**config.mk**
```make
export PLATFORM = ihp-sg13g2
export DESIGN_NAME = aud_btm_rx
export DESIGN_NICKNAME = d
export VERILOG_FILES = /design/src/rtl/aud_defs.sv /design/src/rtl/aud_pin_sync.sv /design/src/rtl/aud_btm_rx.sv
export SDC_FILE = /design/constraint.sdc
export NUM_CORES = 1
export LEC_CHECK = 0
export ABC_AREA = 1
export BUFFER_PORTS_ARGS = -buffer_cell sg13g2_buf_1
export CORE_ASPECT_RATIO = 0.5
export CORE_MARGIN = 22
export CORE_UTILIZATION = 35
export DETAILED_ROUTE_END_ITERATION = 8
export PLACE_DENSITY = 0.6
export RECOVER_POWER = 25
export REMOVE_ABC_BUFFERS = 1
export SYNTH_ARGS = -nofsm -noshare
export SYNTH_HDL_FRONTEND = slang
export SYNTH_SLANG_ARGS = --single-unit
```
**constraint.sdc**
```tcl
create_clock -name clk_sys_i -period 2 [get_ports clk_sys_i]
set_input_delay 0.1 -clock clk_sys_i [delete_from_list [all_inputs] [get_ports clk_sys_i]]
set_output_delay 0.1 -clock clk_sys_i [all_outputs]
set_load 0.03 [all_outputs]
```
**src/rtl/aud_defs.sv**
```systemverilog
// Shared definitions for the AUD Branch Trace Mode receive path.
// Holds the header size codes and their nibble-count lookup, the
// message type codes, and the deframer state encoding.
package aud_defs;

  // Header size code (header[1:0]) -> number of address nibbles
  localparam logic [1:0] AUD_BTM_SZ_NIB = 2'b00;  // 1 nibble
  localparam logic [1:0] AUD_BTM_SZ_1B  = 2'b01;  // 2 nibbles
  localparam logic [1:0] AUD_BTM_SZ_2B  = 2'b10;  // 4 nibbles
  localparam logic [1:0] AUD_BTM_SZ_4B  = 2'b11;  // 8 nibbles

  // Message type codes (header[3:2])
  localparam logic [1:0] AUD_BTM_TYPE_0 = 2'b00;
  localparam logic [1:0] AUD_BTM_TYPE_1 = 2'b01;
  localparam logic [1:0] AUD_BTM_TYPE_2 = 2'b10;
  localparam logic [1:0] AUD_BTM_TYPE_3 = 2'b11;

  typedef enum logic {
    ST_IDLE = 1'b0,
    ST_DATA = 1'b1
  } aud_state_e;

  function automatic logic [3:0] aud_nib_count(input logic [1:0] size);
    case (size)
      AUD_BTM_SZ_NIB: aud_nib_count = 4'd1;
      AUD_BTM_SZ_1B:  aud_nib_count = 4'd2;
      AUD_BTM_SZ_2B:  aud_nib_count = 4'd4;
      default:        aud_nib_count = 4'd8;
    endcase
  endfunction

endpackage

```
**src/rtl/aud_pin_sync.sv**
```systemverilog
// Multi-bit pin synchronizer with rising-edge detect on one selected bit.
// Every bit passes through g_stages flops; the selected bit also feeds a
// history flop so the edge pulse lines up with the synced bus value.
// Ports:
//   clk_sys_i  system clock
//   rst_n_i    asynchronous active-low reset (flops load g_rst_val)
//   d_i        asynchronous pin bus
//   q_o        synchronized bus (last sync stage)
//   rise_o     one-cycle pulse: q_o[g_edge_bit] went 0 -> 1
module aud_pin_sync #(
  parameter int                 g_width    = 1,
  parameter int                 g_stages   = 2,
  parameter int                 g_edge_bit = 0,
  parameter logic [g_width-1:0] g_rst_val  = '0
) (
  input  logic               clk_sys_i,
  input  logic               rst_n_i,
  input  logic [g_width-1:0] d_i,
  output logic [g_width-1:0] q_o,
  output logic               rise_o
);

  logic [g_width-1:0] sync_q [g_stages];
  logic               hist_q;

  always_ff @(posedge clk_sys_i or negedge rst_n_i) begin
    if (!rst_n_i) begin
      for (int i = 0; i < g_stages; i++) sync_q[i] <= g_rst_val;
      hist_q <= g_rst_val[g_edge_bit];
    end else begin
      sync_q[0] <= d_i;
      for (int i = 1; i < g_stages; i++) sync_q[i] <= sync_q[i-1];
      hist_q <= sync_q[g_stages-1][g_edge_bit];
    end
  end

  assign q_o    = sync_q[g_stages-1];
  assign rise_o = sync_q[g_stages-1][g_edge_bit] & ~hist_q;

endmodule

```
**src/rtl/aud_btm_rx.sv**
```systemverilog
// AUD Branch Trace Mode capture stage. Oversamples the AUD pins, deframes
// header + address nibbles into messages and hands each one to the trace
// FIFO writer through a single-entry valid/ready output register, counting
// messages that had to be dropped because the entry was still occupied.
// Ports:
//   clk_sys_i, rst_n_i         clock, async active-low reset
//   en_i                       capture enable; low forces IDLE
//   aud_ck_i/aud_data_i/aud_nsync_i  raw AUD pins
//   msg_valid_o/msg_ready_i    record handshake
//   msg_type_o/msg_size_o/msg_addr_o  record fields
//   ovf_o, drop_cnt_o, ovf_clr_i      drop accounting
//   trunc_o                    sticky early-header abort flag
//   idle_o                     IDLE with no pending record
// Optional: define AUD_BTM_RX_TSTAMP_EN to add msg_tstamp_o, a 32-bit
// free-running cycle count captured at each header.
module aud_btm_rx
  import aud_defs::*;
#(
  parameter int g_sync_stages = 2,
  parameter int g_drop_cnt_w  = 16
) (
  input  logic                    clk_sys_i,
  input  logic                    rst_n_i,
  input  logic                    en_i,
  input  logic                    aud_ck_i,
  input  logic [3:0]              aud_data_i,
  input  logic                    aud_nsync_i,
  output logic                    msg_valid_o,
  input  logic                    msg_ready_i,
  output logic [1:0]              msg_type_o,
  output logic [1:0]              msg_size_o,
  output logic [31:0]             msg_addr_o,
  output logic                    ovf_o,
  input  logic                    ovf_clr_i,
  output logic [g_drop_cnt_w-1:0] drop_cnt_o,
  output logic                    trunc_o,
  output logic                    idle_o
`ifdef AUD_BTM_RX_TSTAMP_EN
  ,
  output logic [31:0]             msg_tstamp_o
`endif
);

  // Pin bus layout {ck, nsync, data}; ck and nsync idle high, data low.
  logic [5:0] pin_raw, pin_s;
  logic       evt, nsync_s;
  logic [3:0] nib_s;

  assign pin_raw = {aud_ck_i, aud_nsync_i, aud_data_i};

  aud_pin_sync #(
    .g_width   (6),
    .g_stages  (g_sync_stages),
    .g_edge_bit(5),
    .g_rst_val (6'b110000)
  ) u_pin_sync (
    .clk_sys_i(clk_sys_i),
    .rst_n_i  (rst_n_i),
    .d_i      (pin_raw),
    .q_o      (pin_s),
    .rise_o   (evt)
  );

  assign nsync_s = pin_s[4];
  assign nib_s   = pin_s[3:0];

  aud_state_e  state, state_nxt;
  logic [1:0]  hdr_type, hdr_size;
  logic [31:0] addr_sr, addr_nxt;
  logic [3:0]  nib_cnt;
  logic        latch_hdr, wr_nib, done, abort, drop;

  always_comb begin
    state_nxt = state;
    latch_hdr = 1'b0;
    wr_nib    = 1'b0;
    done      = 1'b0;
    abort     = 1'b0;
    if (!en_i) begin
      state_nxt = ST_IDLE;
    end else begin
      case (state)
        ST_IDLE: begin
          if (evt && !nsync_s) begin
            latch_hdr = 1'b1;
            state_nxt = ST_DATA;
          end
        end
        ST_DATA: begin
          if (evt && !nsync_s) begin
            latch_hdr = 1'b1;
            abort     = 1'b1;
          end else if (evt) begin
            wr_nib = 1'b1;
            if (nib_cnt + 4'd1 == aud_nib_count(hdr_size)) begin
              done      = 1'b1;
              state_nxt = ST_IDLE;
            end
          end
        end
        default: state_nxt = ST_IDLE;
      endcase
    end
  end

  // Address with the current nibble merged in; the completing nibble goes
  // straight into the output register from here.
  always_comb begin
    addr_nxt = addr_sr;
    addr_nxt[{nib_cnt[2:0], 2'b00} +: 4] = nib_s;
  end

  assign drop = done & msg_valid_o & ~msg_ready_i;

`ifdef AUD_BTM_RX_TSTAMP_EN
  logic [31:0] ts_cnt, ts_hdr;

  always_ff @(posedge clk_sys_i or negedge rst_n_i) begin
    if (!rst_n_i) begin
      ts_cnt       <= '0;
      ts_hdr       <= '0;
      msg_tstamp_o <= '0;
    end else begin
      ts_cnt <= ts_cnt + 32'd1;
      if (latch_hdr) ts_hdr <= ts_cnt;
      if (done && !drop) msg_tstamp_o <= ts_hdr;
    end
  end
`endif

  always_ff @(posedge clk_sys_i or negedge rst_n_i) begin
    if (!rst_n_i) begin
      state    <= ST_IDLE;
      hdr_type <= '0;
      hdr_size <= '0;
      addr_sr  <= '0;
      nib_cnt  <= '0;
    end else begin
      state <= state_nxt;
      if (latch_hdr) begin
        hdr_type <= nib_s[3:2];
        hdr_size <= nib_s[1:0];
        addr_sr  <= '0;
        nib_cnt  <= '0;
      end else if (wr_nib) begin
        addr_sr <= addr_nxt;
        nib_cnt <= nib_cnt + 4'd1;
      end
    end
  end

  always_ff @(posedge clk_sys_i or negedge rst_n_i) begin
    if (!rst_n_i) begin
      msg_valid_o <= 1'b0;
      msg_type_o  <= '0;
      msg_size_o  <= '0;
      msg_addr_o  <= '0;
      ovf_o       <= 1'b0;
      drop_cnt_o  <= '0;
      trunc_o     <= 1'b0;
    end else begin
      // A completion in the same cycle as an accept simply refills the entry.
      if (done && !drop) begin
        msg_valid_o <= 1'b1;
        msg_type_o  <= hdr_type;
        msg_size_o  <= hdr_size;
        msg_addr_o  <= addr_nxt;
      end else if (msg_valid_o && msg_ready_i) begin
        msg_valid_o <= 1'b0;
      end

      // A drop coinciding with a clear counts as the first drop after it.
      if (drop) begin
        ovf_o <= 1'b1;
        if (ovf_clr_i)        drop_cnt_o <= {{(g_drop_cnt_w-1){1'b0}}, 1'b1};
        else if (!(&drop_cnt_o)) drop_cnt_o <= drop_cnt_o + 1'b1;
      end else if (ovf_clr_i) begin
        ovf_o      <= 1'b0;
        drop_cnt_o <= '0;
      end

      if (abort)          trunc_o <= 1'b1;
      else if (ovf_clr_i) trunc_o <= 1'b0;
    end
  end

  assign idle_o = (state == ST_IDLE) & ~msg_valid_o;

endmodule

```
## After elaboration in Yosys (flattened, before gate mapping)

Cells that the tools add are included.

| storage, ports and cells | value |
|---|---|
| logic and storage cells | 81 |
| flip-flop bits (word level) | 109 |
| bits of input ports | 11 |
| output and inout port bits | 56 |

| cells by class | value |
|---|---|
| shift operators | 2 |
| reductions and logical operators | 12 |
| mux-type cells | 37 |
| bitwise gates (word level) | 8 |
| add/sub/neg operators | 3 |
| equality and inequality tests | 4 |

Operator list:

| operator | count |
|---|---|
| $mux 16 | 4 |
| $mux 32 | 2 |
| $bwmux 32 | 1 |
| $shift 4x7->32 const A | 1 |
| $shiftx 4x7->32 | 1 |
| $mux 4 | 6 |
| $mux 1 | 22 |
| $add 16x1->16 const B | 1 |
| $reduce_and 16->1 | 1 |
| $pmux 4 s3 | 1 |
| $reduce_bool 2->1 | 4 |
| $neg 5->7 | 1 |
| $add 4x1->4 const B | 1 |
| $and 1x1->1 | 4 |
| $eq 4x4->1 | 1 |
| $not 1->1 | 4 |
| $logic_and 1x1->1 | 3 |
| $eq 2x1->1 const B | 1 |
| $eq 2x2->1 const B | 1 |
| $logic_not 1->1 | 2 |
| $logic_not 2->1 | 1 |
| $ne 2x2->1 const B | 1 |
| $pmux 1 s2 | 1 |
| $reduce_and 2->1 | 1 |

## Longest topological paths before layout

Gate-level depths: netlist (run 1).

| depth | value |
|---|---|
| depth after elaboration | 17 |
| mapped depth | 15 |
| gate-level depth less buffers | 13 |

## Modules after synthesis

A second synthesis (run 1) with hierarchy kept.

| second synthesis, totals | value |
|---|---|
| cell total of the unflattened synthesis | 514 |
| area, all modules | 8,883.3 µm² |

Modules (own cells, without submodules):

| module | cells an instance | instances | sequential area each (µm²) | area an instance (µm²) |
|---|---|---|---|---|
| aud_btm_rx | 489 | 1 | 4,702.9 | 8,163.0 |
| aud_pin_sync | 25 | 1 | 636.9 | 720.3 |

## Least setup slack after synthesis (run 1)

No wires, ideal clock.

| path | value |
|---|---|
| path kind | register to register |
| from | register drop_cnt_o[1] |
| to | register drop_cnt_o[14] |
| path slack | 0.336 ns |
| cell stages (with the launch flop) | 12 |
| data arrival time | 1.545 ns |
| data required time | 1.882 ns |
| setup time | 0.118 ns |
| period minus slack after synthesis | 1.664 ns |
| path through | dfrbpq_1 -> nand2_2 -> nor3_2 -> nand4_1 -> nor3_2 -> nand4_1 -> nor3_2 -> nand3_1 -> nand2_2 -> buf_8 -> nand2_2 -> nand2_2 |

| between the ends | value |
|---|---|
| longest elaborated chain between the ends | 4 |

RTL lines:

| element | RTL line | RTL |
|---|---|---|
| start: declaration | aud_btm_rx.sv:35 | `output logic [g_drop_cnt_w-1:0] drop_cnt_o,` |
| start signal: assignment | aud_btm_rx.sv:175 | `if (ovf_clr_i) drop_cnt_o <= {{(g_drop_cnt_w-1){1'b0}}, 1'b1};` |
| start signal: assignment | aud_btm_rx.sv:176 | `else if (!(&drop_cnt_o)) drop_cnt_o <= drop_cnt_o + 1'b1;` |
| $add 16x1->16 | aud_btm_rx.sv:176 |  |
| $mux 16 | aud_btm_rx.sv:176 |  |
| $mux 16 | aud_btm_rx.sv:175 |  |
| $mux 16 | aud_btm_rx.sv:173 | `if (drop) begin` |

Several ways; a longest one is shown, not always the timed one. The select of a mux whose other input is x is not followed.
A chain may end at the register's enable or synchronous reset.

## Worst setup path in the final report (run 1)

| path | value |
|---|---|
| from | register nib_cnt[1] |
| to | register msg_addr_o[10] |

| between the ends | value |
|---|---|
| longest elaborated chain between the ends | 11 |

RTL lines:

| element | RTL line | RTL |
|---|---|---|
| start: declaration | aud_btm_rx.sv:70 | `logic [3:0] nib_cnt;` |
| start signal: assignment | aud_btm_rx.sv:147 | `nib_cnt <= nib_cnt + 4'd1;` |
| $add 4x1->4 | aud_btm_rx.sv:95 | `if (nib_cnt + 4'd1 == aud_nib_count(hdr_size)) begin` |
| $eq 4x4->1 | aud_btm_rx.sv:95 |  |
| $mux 1 | aud_btm_rx.sv:95 |  |
| $mux 1 | aud_btm_rx.sv:93 | `end else if (evt) begin` |
| $mux 1 | aud_btm_rx.sv:90 | `if (evt && !nsync_s) begin` |
| $mux 1 | aud_btm_rx.sv:82 | `case (state)` |
| $mux 1 | aud_btm_rx.sv:79 | `if (!en_i) begin` |
| $and 1x1->1 (2 in series) | aud_btm_rx.sv:113 | `assign drop = done & msg_valid_o & ~msg_ready_i;` |
| $logic_not 1->1 | aud_btm_rx.sv:163 | `if (done && !drop) begin` |
| $logic_and 1x1->1 | aud_btm_rx.sv:163 |  |
| end signal: assignment | aud_btm_rx.sv:167 | `msg_addr_o <= addr_nxt;` |
| end: declaration | aud_btm_rx.sv:32 | `output logic [31:0] msg_addr_o,` |

Several ways; a longest one is shown, not always the timed one.

==> out/summary.txt, run 1 <==
Gate Count Post-Synth = 499
Warning count from the yosys run = 1
Max Cap Violations = 0
TritonCTS buffer count = 17
Worst VDD drop = 6979 uV
IO Port Bufs = 66
Synth Cell Area = 8813 um^2
Ant diodes = 0
Ratio of cells with drive above 1 in the final layout = 0.07878
Drt total wl = 15820 um
Final #Nets = 632
Final min period = 1.849 ns
Fmax = 0.5409 GHz
CP bufs+invs = 3
Failing checks = max-fanout violations
Post-route cell area = 10370 um^2
Largest net degree at the start of global routing = 17
Status = finished with violations
Most frequent cells in the layout = dfrbpq_1, buf_1, nand2_1
Leak = 944.0 nW
RSZ-0062 raised after global routing = no
R2R cell count = 13
Yosys top cell area share = 0.6059
Routed vias = 3594
Sequential area share after synthesis = 0.6059
Initial core utilization = 0.3586
Critical Path Fanout Max = 8
TritonCTS Sinks = 109
Post-DP HPWL = 12040 um
Yosys reg bits = 109
# setup viols final = 0
Reg clk slew, reported paths = 0.03 ns
H-tree depth = 4
Largest cells by area after synthesis = dfrbpq_1, nand2_1, o21ai_1
Wire per inst = 25.43 um
CP peak stage delay = 0.23 ns
Mapped Avg Cell Area = 17.66 um^2
Cell Rows = 29
Worst Max-Slew Pin Slew = 0.6239 ns
Max-fanout violation count = 1
Antenna Nets Post-Route = 0
Die height = 156.2 um
Number of global-route vias before repair = 3818
Most used cell, CP = nand2_1
# Taps = 0
Initial antenna violation count = 0
Placer Congestion = 0.4817
First-pass GRT wire length = 25170 um
Hold Path Class = input pin to flip-flop
Skew final = 0.005905 ns
GR Overflow Total = 0
CTS tree = built
Clock Tree Root = buf_8
Unique masters post-synth = 24
Resize count post-CTS = 0
Worst path cell trace = nand2_1 -> inv_1 -> nand2_1 -> and2_1 -> nand2b_1 -> nand2b_1 -> nand2_1 -> nor2_1 -> nand2_1 -> nor2_1 -> buf_2 -> buf_2 -> mux2_1
Final Max Slew Viols = 0
Critical path class = flip-flop to flip-flop
Die Span X = 268.4 um
Most common cell after layout, fill and taps aside = dfrbpq_1
Worst path slowest cell = dfrbpq_1
Slew HR = 0.7512
Drt first pass iters = 4
Setup crit end kind = flip-flop
Setup TNS = 0 ns
Cell Pwr Density = 524.0 nW/um^2
Post-route core utilization = 0.4220
Worst EP required = 2.18 ns
Worst-skew pair later-pin latency = 0.30 ns
CP arrival = 2.03 ns
DR iter-0 viols = 145
Via/cell ratio = 5.778
Final Hold Viols = 0
Area leader, netlist = dfrbpq_1
Area Growth Syn to Fin = 17.67%
DP Area = 9506 um^2
DRC Markers = 0
Io pins = 67
Die ar. = 41920 um^2
Period utilisation layout = 0.9243
CP top delay family = simple AND/OR/NAND/NOR gates
Kind of launch point of the worst setup path = flip-flop
GR Util All Layers = 0.05206
WHS Path Cells = 3
Core ar. = 24570 um^2
CP Depth = 13
Clock Path Buffers = 2
Design Power = 5.434 mW
Yosys cell counts:
cell	instances
o21ai_1	82
nand3_1	17
buf_2	5
nor3_1	3
buf_8	1
nand2_1	104
nand4_1	3
nor3_2	3
nor4_1	1
nor2_2	1
xor2_1	3
dfrbpq_1	109
mux2_1	31
a21o_1	4
buf_1	10
inv_1	67
inv_4	1
nand3b_1	3
nand2b_1	7
nor2b_1	1
a21oi_1	6
and2_1	1
nand2_2	22
nor2_1	14
sequential cells by signal, indices dropped and copies added (netlist names):
register,flops
state,1
trunc_o,1
msg_addr_o,32
ovf_o,1
u_pin_sync.hist_q,1
u_pin_sync.q_o,6
hdr_size,2
msg_type_o,2
hdr_type,2
drop_cnt_o,16
addr_sr,32
u_pin_sync.sync_q,6
nib_cnt,4
msg_size_o,2
msg_valid_o,1
through the flow:
| step | worst slack (ns) | hold WS, ns | std cells |
|---|---|---|---|
| after floorplan | -0.7045 | 0.1322 | 483 |
| after global placement | 0.2673 | 0.1841 | 596 |
| after detailed placement | 0.1841 | 0.1853 | 596 |
| after CTS | 0.1830 | 0.02855 | 622 |
| after global routing | 0.004248 | 0.03256 | 622 |
| final | 0.1514 | 0.02695 | 622 |
repair_timing:
action	4_1_cts	5_1_grt
endpoints found under the hold margin	6	0
setup buffers	0	0
hold buffers	6	0
layout make-up:
| class | count | area [um^2] |
|---|---|---|
| clock inverter | 3 | 16.33 |
| inverter | 68 | 375.6 |
| timing repair buffer | 119 | 932.6 |
| sequential | 109 | 5340 |
| clock buffer | 17 | 749.3 |
| multi-input combinational | 306 | 2956 |
| fill | 1483 | 14200 |
where the power goes:
group	internal, mW	switching [mW]
registers	3.13	0.0530
logic	0.130	0.294
clock network	1.20	0.624
total	4.46	0.971
logic make-up (layout without fill, tap and decap cells):
logic type / count (synthesis) / in the layout / synth area share
and+or+nand+nor: 180 / 180 / 0.1703
DFF: 109 / 109 / 0.6059
AOI/OAI and AO/OA: 92 / 92 / 0.09636
buffers and inverters: 84 / 207 / 0.05868
muxes: 31 / 31 / 0.06383
xor gates and xnor gates: 3 / 3 / 0.004941
worst paths after layout:
kind                                        from           endpoint  slack, ns
setup / recovery                      nib_cnt[1]     msg_addr_o[10]       0.15
hold reg to reg            u_pin_sync.sync_q[10]  u_pin_sync.q_o[4]       0.19
setup reg to reg                      nib_cnt[1]     msg_addr_o[10]       0.15
max in group asynchronous                rst_n_i      msg_addr_o[0]       1.29
min in group asynchronous                rst_n_i     msg_addr_o[14]       0.32
hold / removal                       msg_ready_i        msg_valid_o       0.03
worst register-to-register path, delay by kind of cell, from the launching register on:
kind | cells | stage delay [ns]
simple gates | 9 | 0.86
buf+inv | 3 | 0.45
mux | 1 | 0.18
flops | 1 | 0.23
layer usage:
| metal | wire, um | global-route usage | up-vias |
|---|---|---|---|
| Metal5 | 0 | 0 | - |
| Metal4 | 174 | 0 | 0 |
| Metal3 | 6780 | 0.08120 | 30 |
| Metal2 | 8866 | 0.1336 | 1619 |
| Metal1 | - | - | 1945 |
Power figures use the tool's default switching activity.
==> run 2: changes to the inputs <==
Settings changed: PLACE_DENSITY 0.6 to 0.52.
==> out/summary.txt, run 2 (synthesized netlist as in run 1, its figures left out) <==
Worst EP required = 2.18 ns
Most used cell, CP = nor3_2
CP Depth = 11
First-pass GRT wire length = 25070 um
Worst path slowest cell = nand4_1
IO Port Bufs = 66
Core ar. = 24570 um^2
Setup crit end kind = flip-flop
Antenna Nets Post-Route = 0
# Taps = 0
Critical Path Fanout Max = 7
CP peak stage delay = 0.24 ns
PnR worst setup slack = 0.2195 ns
GR Util All Layers = 0.05210
Die Span X = 268.4 um
Most common cell after layout, fill and taps aside = dfrbpq_1
Fill count = 1486
Reg clk slew, reported paths = 0.03 ns
CTS tree = built
CP arrival = 1.96 ns
Ratio of cells with drive above 1 in the final layout = 0.08668
Post-DP HPWL = 12110 um
CP top delay family = simple AND/OR/NAND/NOR gates
Worst-skew pair later-pin latency = 0.30 ns
Routed vias = 3548
Slew HR = 0.8485
WL Metal3 = 7011 um
Post-route core utilization = 0.4234
Clock Tree Root = buf_8
Drt total wl = 15930 um
Max-fanout violation count = 1
Final #Nets = 633
Status = finished with violations
TritonCTS Sinks = 109
DRC Markers = 0
R2R cell count = 11
Worst path cell trace = nand2_2 -> nor3_2 -> nand4_1 -> nor3_2 -> nand4_1 -> nor3_2 -> nand3_1 -> nand2_2 -> buf_2 -> nand2_1 -> nand2_1
Final min period = 1.780 ns
Clock Path Buffers = 2
Period utilisation layout = 0.8902
DR iter-0 viols = 211
Worst VDD drop = 11500 uV
Initial core utilization = 0.3586
Die ar. = 41920 um^2
Fmax = 0.5616 GHz
Failing checks = max-fanout violations
Via/cell ratio = 5.695
Final Max Slew Viols = 0
TritonCTS buffer count = 17
Initial antenna violation count = 0
Worst slack, placed = 0.1210 ns
Hold Path Class = input pin to flip-flop
Largest net degree at the start of global routing = 17
Critical path class = flip-flop to flip-flop
H-tree depth = 4
Io pins = 67
Worst Max-Slew Pin Slew = 0.3798 ns
Area Growth Syn to Fin = 18.06%
CP bufs+invs = 1
Placer Congestion = 0.4815
WHS Path Cells = 3
Metal4 WL = 41 um
Final Hold Viols = 0
Number of global-route vias before repair = 3764
Die height = 156.2 um
GR Overflow Total = 0
Skew final = 0.008755 ns
RSZ-0062 raised after global routing = no
# setup viols final = 0
Design Power = 5.427 mW
Cell Pwr Density = 521.7 nW/um^2
Ant diodes = 0
Kind of launch point of the worst setup path = flip-flop
Largest registers = addr_sr (32), msg_addr_o (32), drop_cnt_o (16)
Wire per inst = 25.57 um
Drt first pass iters = 4
Leak = 943.8 nW
Max Cap Violations = 0
Cell Rows = 29
Most frequent cells in the layout = dfrbpq_1, buf_1, nand2_1
Metal2 WL = 8877 um
-- run 2: changes by cell type in the layout (fill, tap and decap cells not counted) --
cell | before | now
buf_1 | 108 | 105
buf_2 | 4 | 5
buf_4 | 1 | 4
nor2_1 | 14 | 13
nor2_2 | 1 | 2
-- run 2: worst paths after layout --
check / start / to / slack (ns)
setup / recovery: drop_cnt_o[1] / drop_cnt_o[4] / 0.22
hold / removal: msg_ready_i / msg_valid_o / 0.04
setup reg to reg: drop_cnt_o[1] / drop_cnt_o[4] / 0.22
hold reg to reg: u_pin_sync.sync_q[9] / u_pin_sync.q_o[3] / 0.19
max in group asynchronous: rst_n_i / addr_sr[22] / 1.25
min in group asynchronous: rst_n_i / msg_addr_o[11] / 0.12
-- run 2: power breakdown --
part           total (mW)  switching [mW]  internal [mW]
clock network        1.82           0.617           1.20
logic               0.426           0.295          0.131
registers            3.18          0.0519           3.13
total                5.43           0.963           4.46
-- run 2: cell type report --
cell class	instances	area [um^2]	share of cell area
sequential	109	5340	0.5133
multi-input combinational	306	2959	0.2844
clock buffer	17	749.3	0.07203
timing repair buffer	120	963.4	0.09261
clock inverter	3	16.33	0.001570
inverter	68	375.6	0.03610
-- run 2: metal layers --
| layer | vias to the layer above | part of all wire | track usage |
|---|---|---|---|
| Metal5 | - | 0 | 0 |
| Metal2 | 1588 | 0.56 | 0.1293 |
| Metal4 | 0 | 0.0026 | 0 |
| Metal1 | 1944 | - | - |
| Metal3 | 16 | 0.44 | 0.08458 |
-- run 2: timing repair --
item / CTS / global route
hold buffers: 6 / 0
gates resized for setup: 0 / 4
endpoints found under the hold margin: 6 / 0
endpoints found under the setup margin: 0 / 14
setup buffers: 0 / 6
-- run 2: worst reg2reg max path, delay by kind of cell (launching register included) --
kind / cells / stage delay [ns]
AND/OR/NAND/NOR: 10 / 1.29
buffers and inverters: 1 / 0.15
flip-flops: 1 / 0.22
-- run 2: stage by stage --
step                TNS [ns]  std cells  instance area [um^2]  hold WS (ns)
finish                     0        623                 10400       0.04100
floorplan             -17.30        483                  8671        0.1322
detailed placement         0        591                  9477        0.1841
global placement           0        591                  9477        0.1851
CTS                        0        617                 10340       0.04022
global route               0        623                 10400       0.05951
==> run 3: changes to the inputs <==
Settings changed: CELL_PAD_IN_SITES_DETAIL_PLACEMENT from default to 1, CELL_PAD_IN_SITES_GLOBAL_PLACEMENT from default to 2, PLACE_DENSITY 0.52 to 0.72.
==> out/summary.txt, run 3 (synthesized netlist as in run 1, its figures left out) <==
WL Metal3 = 7633 um
GR Overflow Total = 0
First-pass GRT wire length = 26610 um
R2R cell count = 13
Critical path class = flip-flop to flip-flop
Period utilisation layout = 0.8991
Skew final = 0.003779 ns
Antenna Nets Post-Route = 0
Worst-skew pair later-pin latency = 0.30 ns
Design Power = 5.440 mW
Hold Path Class = input pin to flip-flop
CP bufs+invs = 3
# Taps = 0
Most frequent cells in the layout = dfrbpq_1, nand2_1, buf_1
Drt total wl = 17130 um
Final Max Slew Viols = 0
Worst path cell trace = nand2_1 -> inv_1 -> nand2_1 -> and2_1 -> nand2b_1 -> nand2b_1 -> nand2_1 -> nor2_1 -> nand2_1 -> nor2_2 -> buf_4 -> buf_2 -> mux2_1
Clock Path Buffers = 2
Combinational power share = 0.079
Area Growth Syn to Fin = 18.32%
Internal Power = 4.464 mW
IO Port Bufs = 66
Slew HR = 0.8052
DR iter-0 viols = 136
Max-fanout violation count = 1
Final #Nets = 633
Sw Share = 0.1793
Core ar. = 24570 um^2
Crit Reg-Reg Startpoint = nib_cnt[1]
Final min period = 1.798 ns
Ratio of cells with drive above 1 in the final layout = 0.08989
Worst path slowest cell = dfrbpq_1
Leak = 888.8 nW
Setup crit end kind = flip-flop
Failing checks = max-fanout violations
Routed vias = 3563
Initial antenna violation count = 0
WHS Path Cells = 3
Io pins = 67
Wire per inst = 27.50 um
RSZ-0062 raised after global routing = no
Largest registers = addr_sr (32), msg_addr_o (32), drop_cnt_o (16)
Number of global-route vias before repair = 3895
Status = finished with violations
TritonCTS Sinks = 109
Largest net degree at the start of global routing = 17
Via/cell ratio = 5.719
GR Util All Layers = 0.05554
CP top delay family = simple AND/OR/NAND/NOR gates
PnR worst setup slack = 0.2019 ns
Metal4 WL = 80 um
H-tree depth = 4
TritonCTS buffer count = 17
Die ar. = 41920 um^2
Kind of launch point of the worst setup path = flip-flop
# setup viols final = 0
Fill count = 1647
Final Hold Viols = 0
HP Start = ovf_clr_i
CP peak stage delay = 0.24 ns
Max Cap Violations = 0
Cell Pwr Density = 521.7 nW/um^2
CP arrival = 1.98 ns
CTS tree = built
Fmax = 0.5561 GHz
Worst Max-Slew Pin Slew = 0.4884 ns
Cell Rows = 29
Ant diodes = 0
Most used cell, CP = nand2_1
Post-route cell area = 10430 um^2
RR Endpoint = msg_addr_o[21]
Die height = 156.2 um
Clock Tree Root = buf_8
Worst VDD drop = 14500 uV
Reg clk slew, reported paths = 0.03 ns
Switch Pwr = 0.9757 mW
Clock share of power = 0.335
DP Area = 9524 um^2
Drt first pass iters = 4
Post-route core utilization = 0.4244
Hold Path Sink = drop_cnt_o[0]
Sequential Power Share = 0.586
Worst EP required = 2.18 ns
Initial core utilization = 0.3586
Critical Path Fanout Max = 8
Setup slack, reg-to-reg = 0.20 ns
Placer Congestion = 0.4900
Most common cell after layout, fill and taps aside = dfrbpq_1
Worst slack, placed = 0.1426 ns
Die Span X = 268.4 um
DRC Markers = 0
Metal2 WL = 9419 um
Post-DP HPWL = 12990 um
-- run 3: changes by cell type in the layout (fill, tap and decap cells not counted) --
| cell | before | now |
|---|---|---|
| buf_1 | 105 | 103 |
| buf_4 | 4 | 5 |
| buf_8 | 1 | 2 |
-- run 3: power by group through the flow --
| stage | logic [mW] | registers, mW | clock network (mW) |
|---|---|---|---|
| after floorplan | 0.237 | 3.23 | 0 |
| after global placement | 0.423 | 3.21 | 0 |
| after detailed placement | 0.431 | 3.21 | 0 |
| after CTS | 0.442 | 3.19 | 1.86 |
| after global routing | 0.487 | 3.19 | 1.93 |
| final | 0.431 | 3.19 | 1.82 |
-- run 3: routing by layer --
metal	vias up	global-route usage	part of all wire
Metal3	14	0.09167	0.45
Metal1	1949	-	-
Metal5	-	0	0
Metal2	1600	0.1359	0.55
Metal4	0	0	0.0047
-- run 3: final cells by class --
type,instances,area [um^2],area share
clock buffer,17,749.3,0.07186
timing repair buffer,120,987.0,0.09466
inverter,68,375.6,0.03602
sequential,109,5340,0.5121
multi-input combinational,306,2959,0.2838
clock inverter,3,16.33,0.001566
-- run 3: repair_timing --
item | in CTS | in global routing
hold buffers | 6 | 0
gates resized for setup | 0 | 4
setup buffers | 0 | 2
endpoints found under the hold margin | 6 | 0
setup endpoints to repair | 0 | 30
-- run 3: per-stage QoR --
stage          hold WS, ns  instances  setup TNS [ns]
6_report           0.06298        623               0
5_1_grt            0.03515        623               0
4_1_cts            0.03664        621               0
3_5_place_dp        0.1844        595               0
3_3_place_gp        0.1850        595               0
2_1_floorplan       0.1322        483          -17.30
-- run 3: tightest hold or removal path, stage by stage --
cell and delay [ns]:
buf_1 0.09, o21ai_1 0.07, nand2_1 0.04
-- run 3: worst max-delay path by stage --
stage / from / slack (ns) / depth (start not counted) / endpoint
floorplan: nib_cnt[1] / -0.70 / 12 / msg_size_o[0]
global placement: drop_cnt_o[0] / 0.20 / 11 / drop_cnt_o[2]
detailed placement: drop_cnt_o[1] / 0.14 / 11 / drop_cnt_o[3]
CTS: drop_cnt_o[1] / 0.13 / 11 / drop_cnt_o[4]
global route: drop_cnt_o[1] / 0.00008 / 12 / drop_cnt_o[4]
finish: nib_cnt[1] / 0.20 / 13 / msg_addr_o[21]
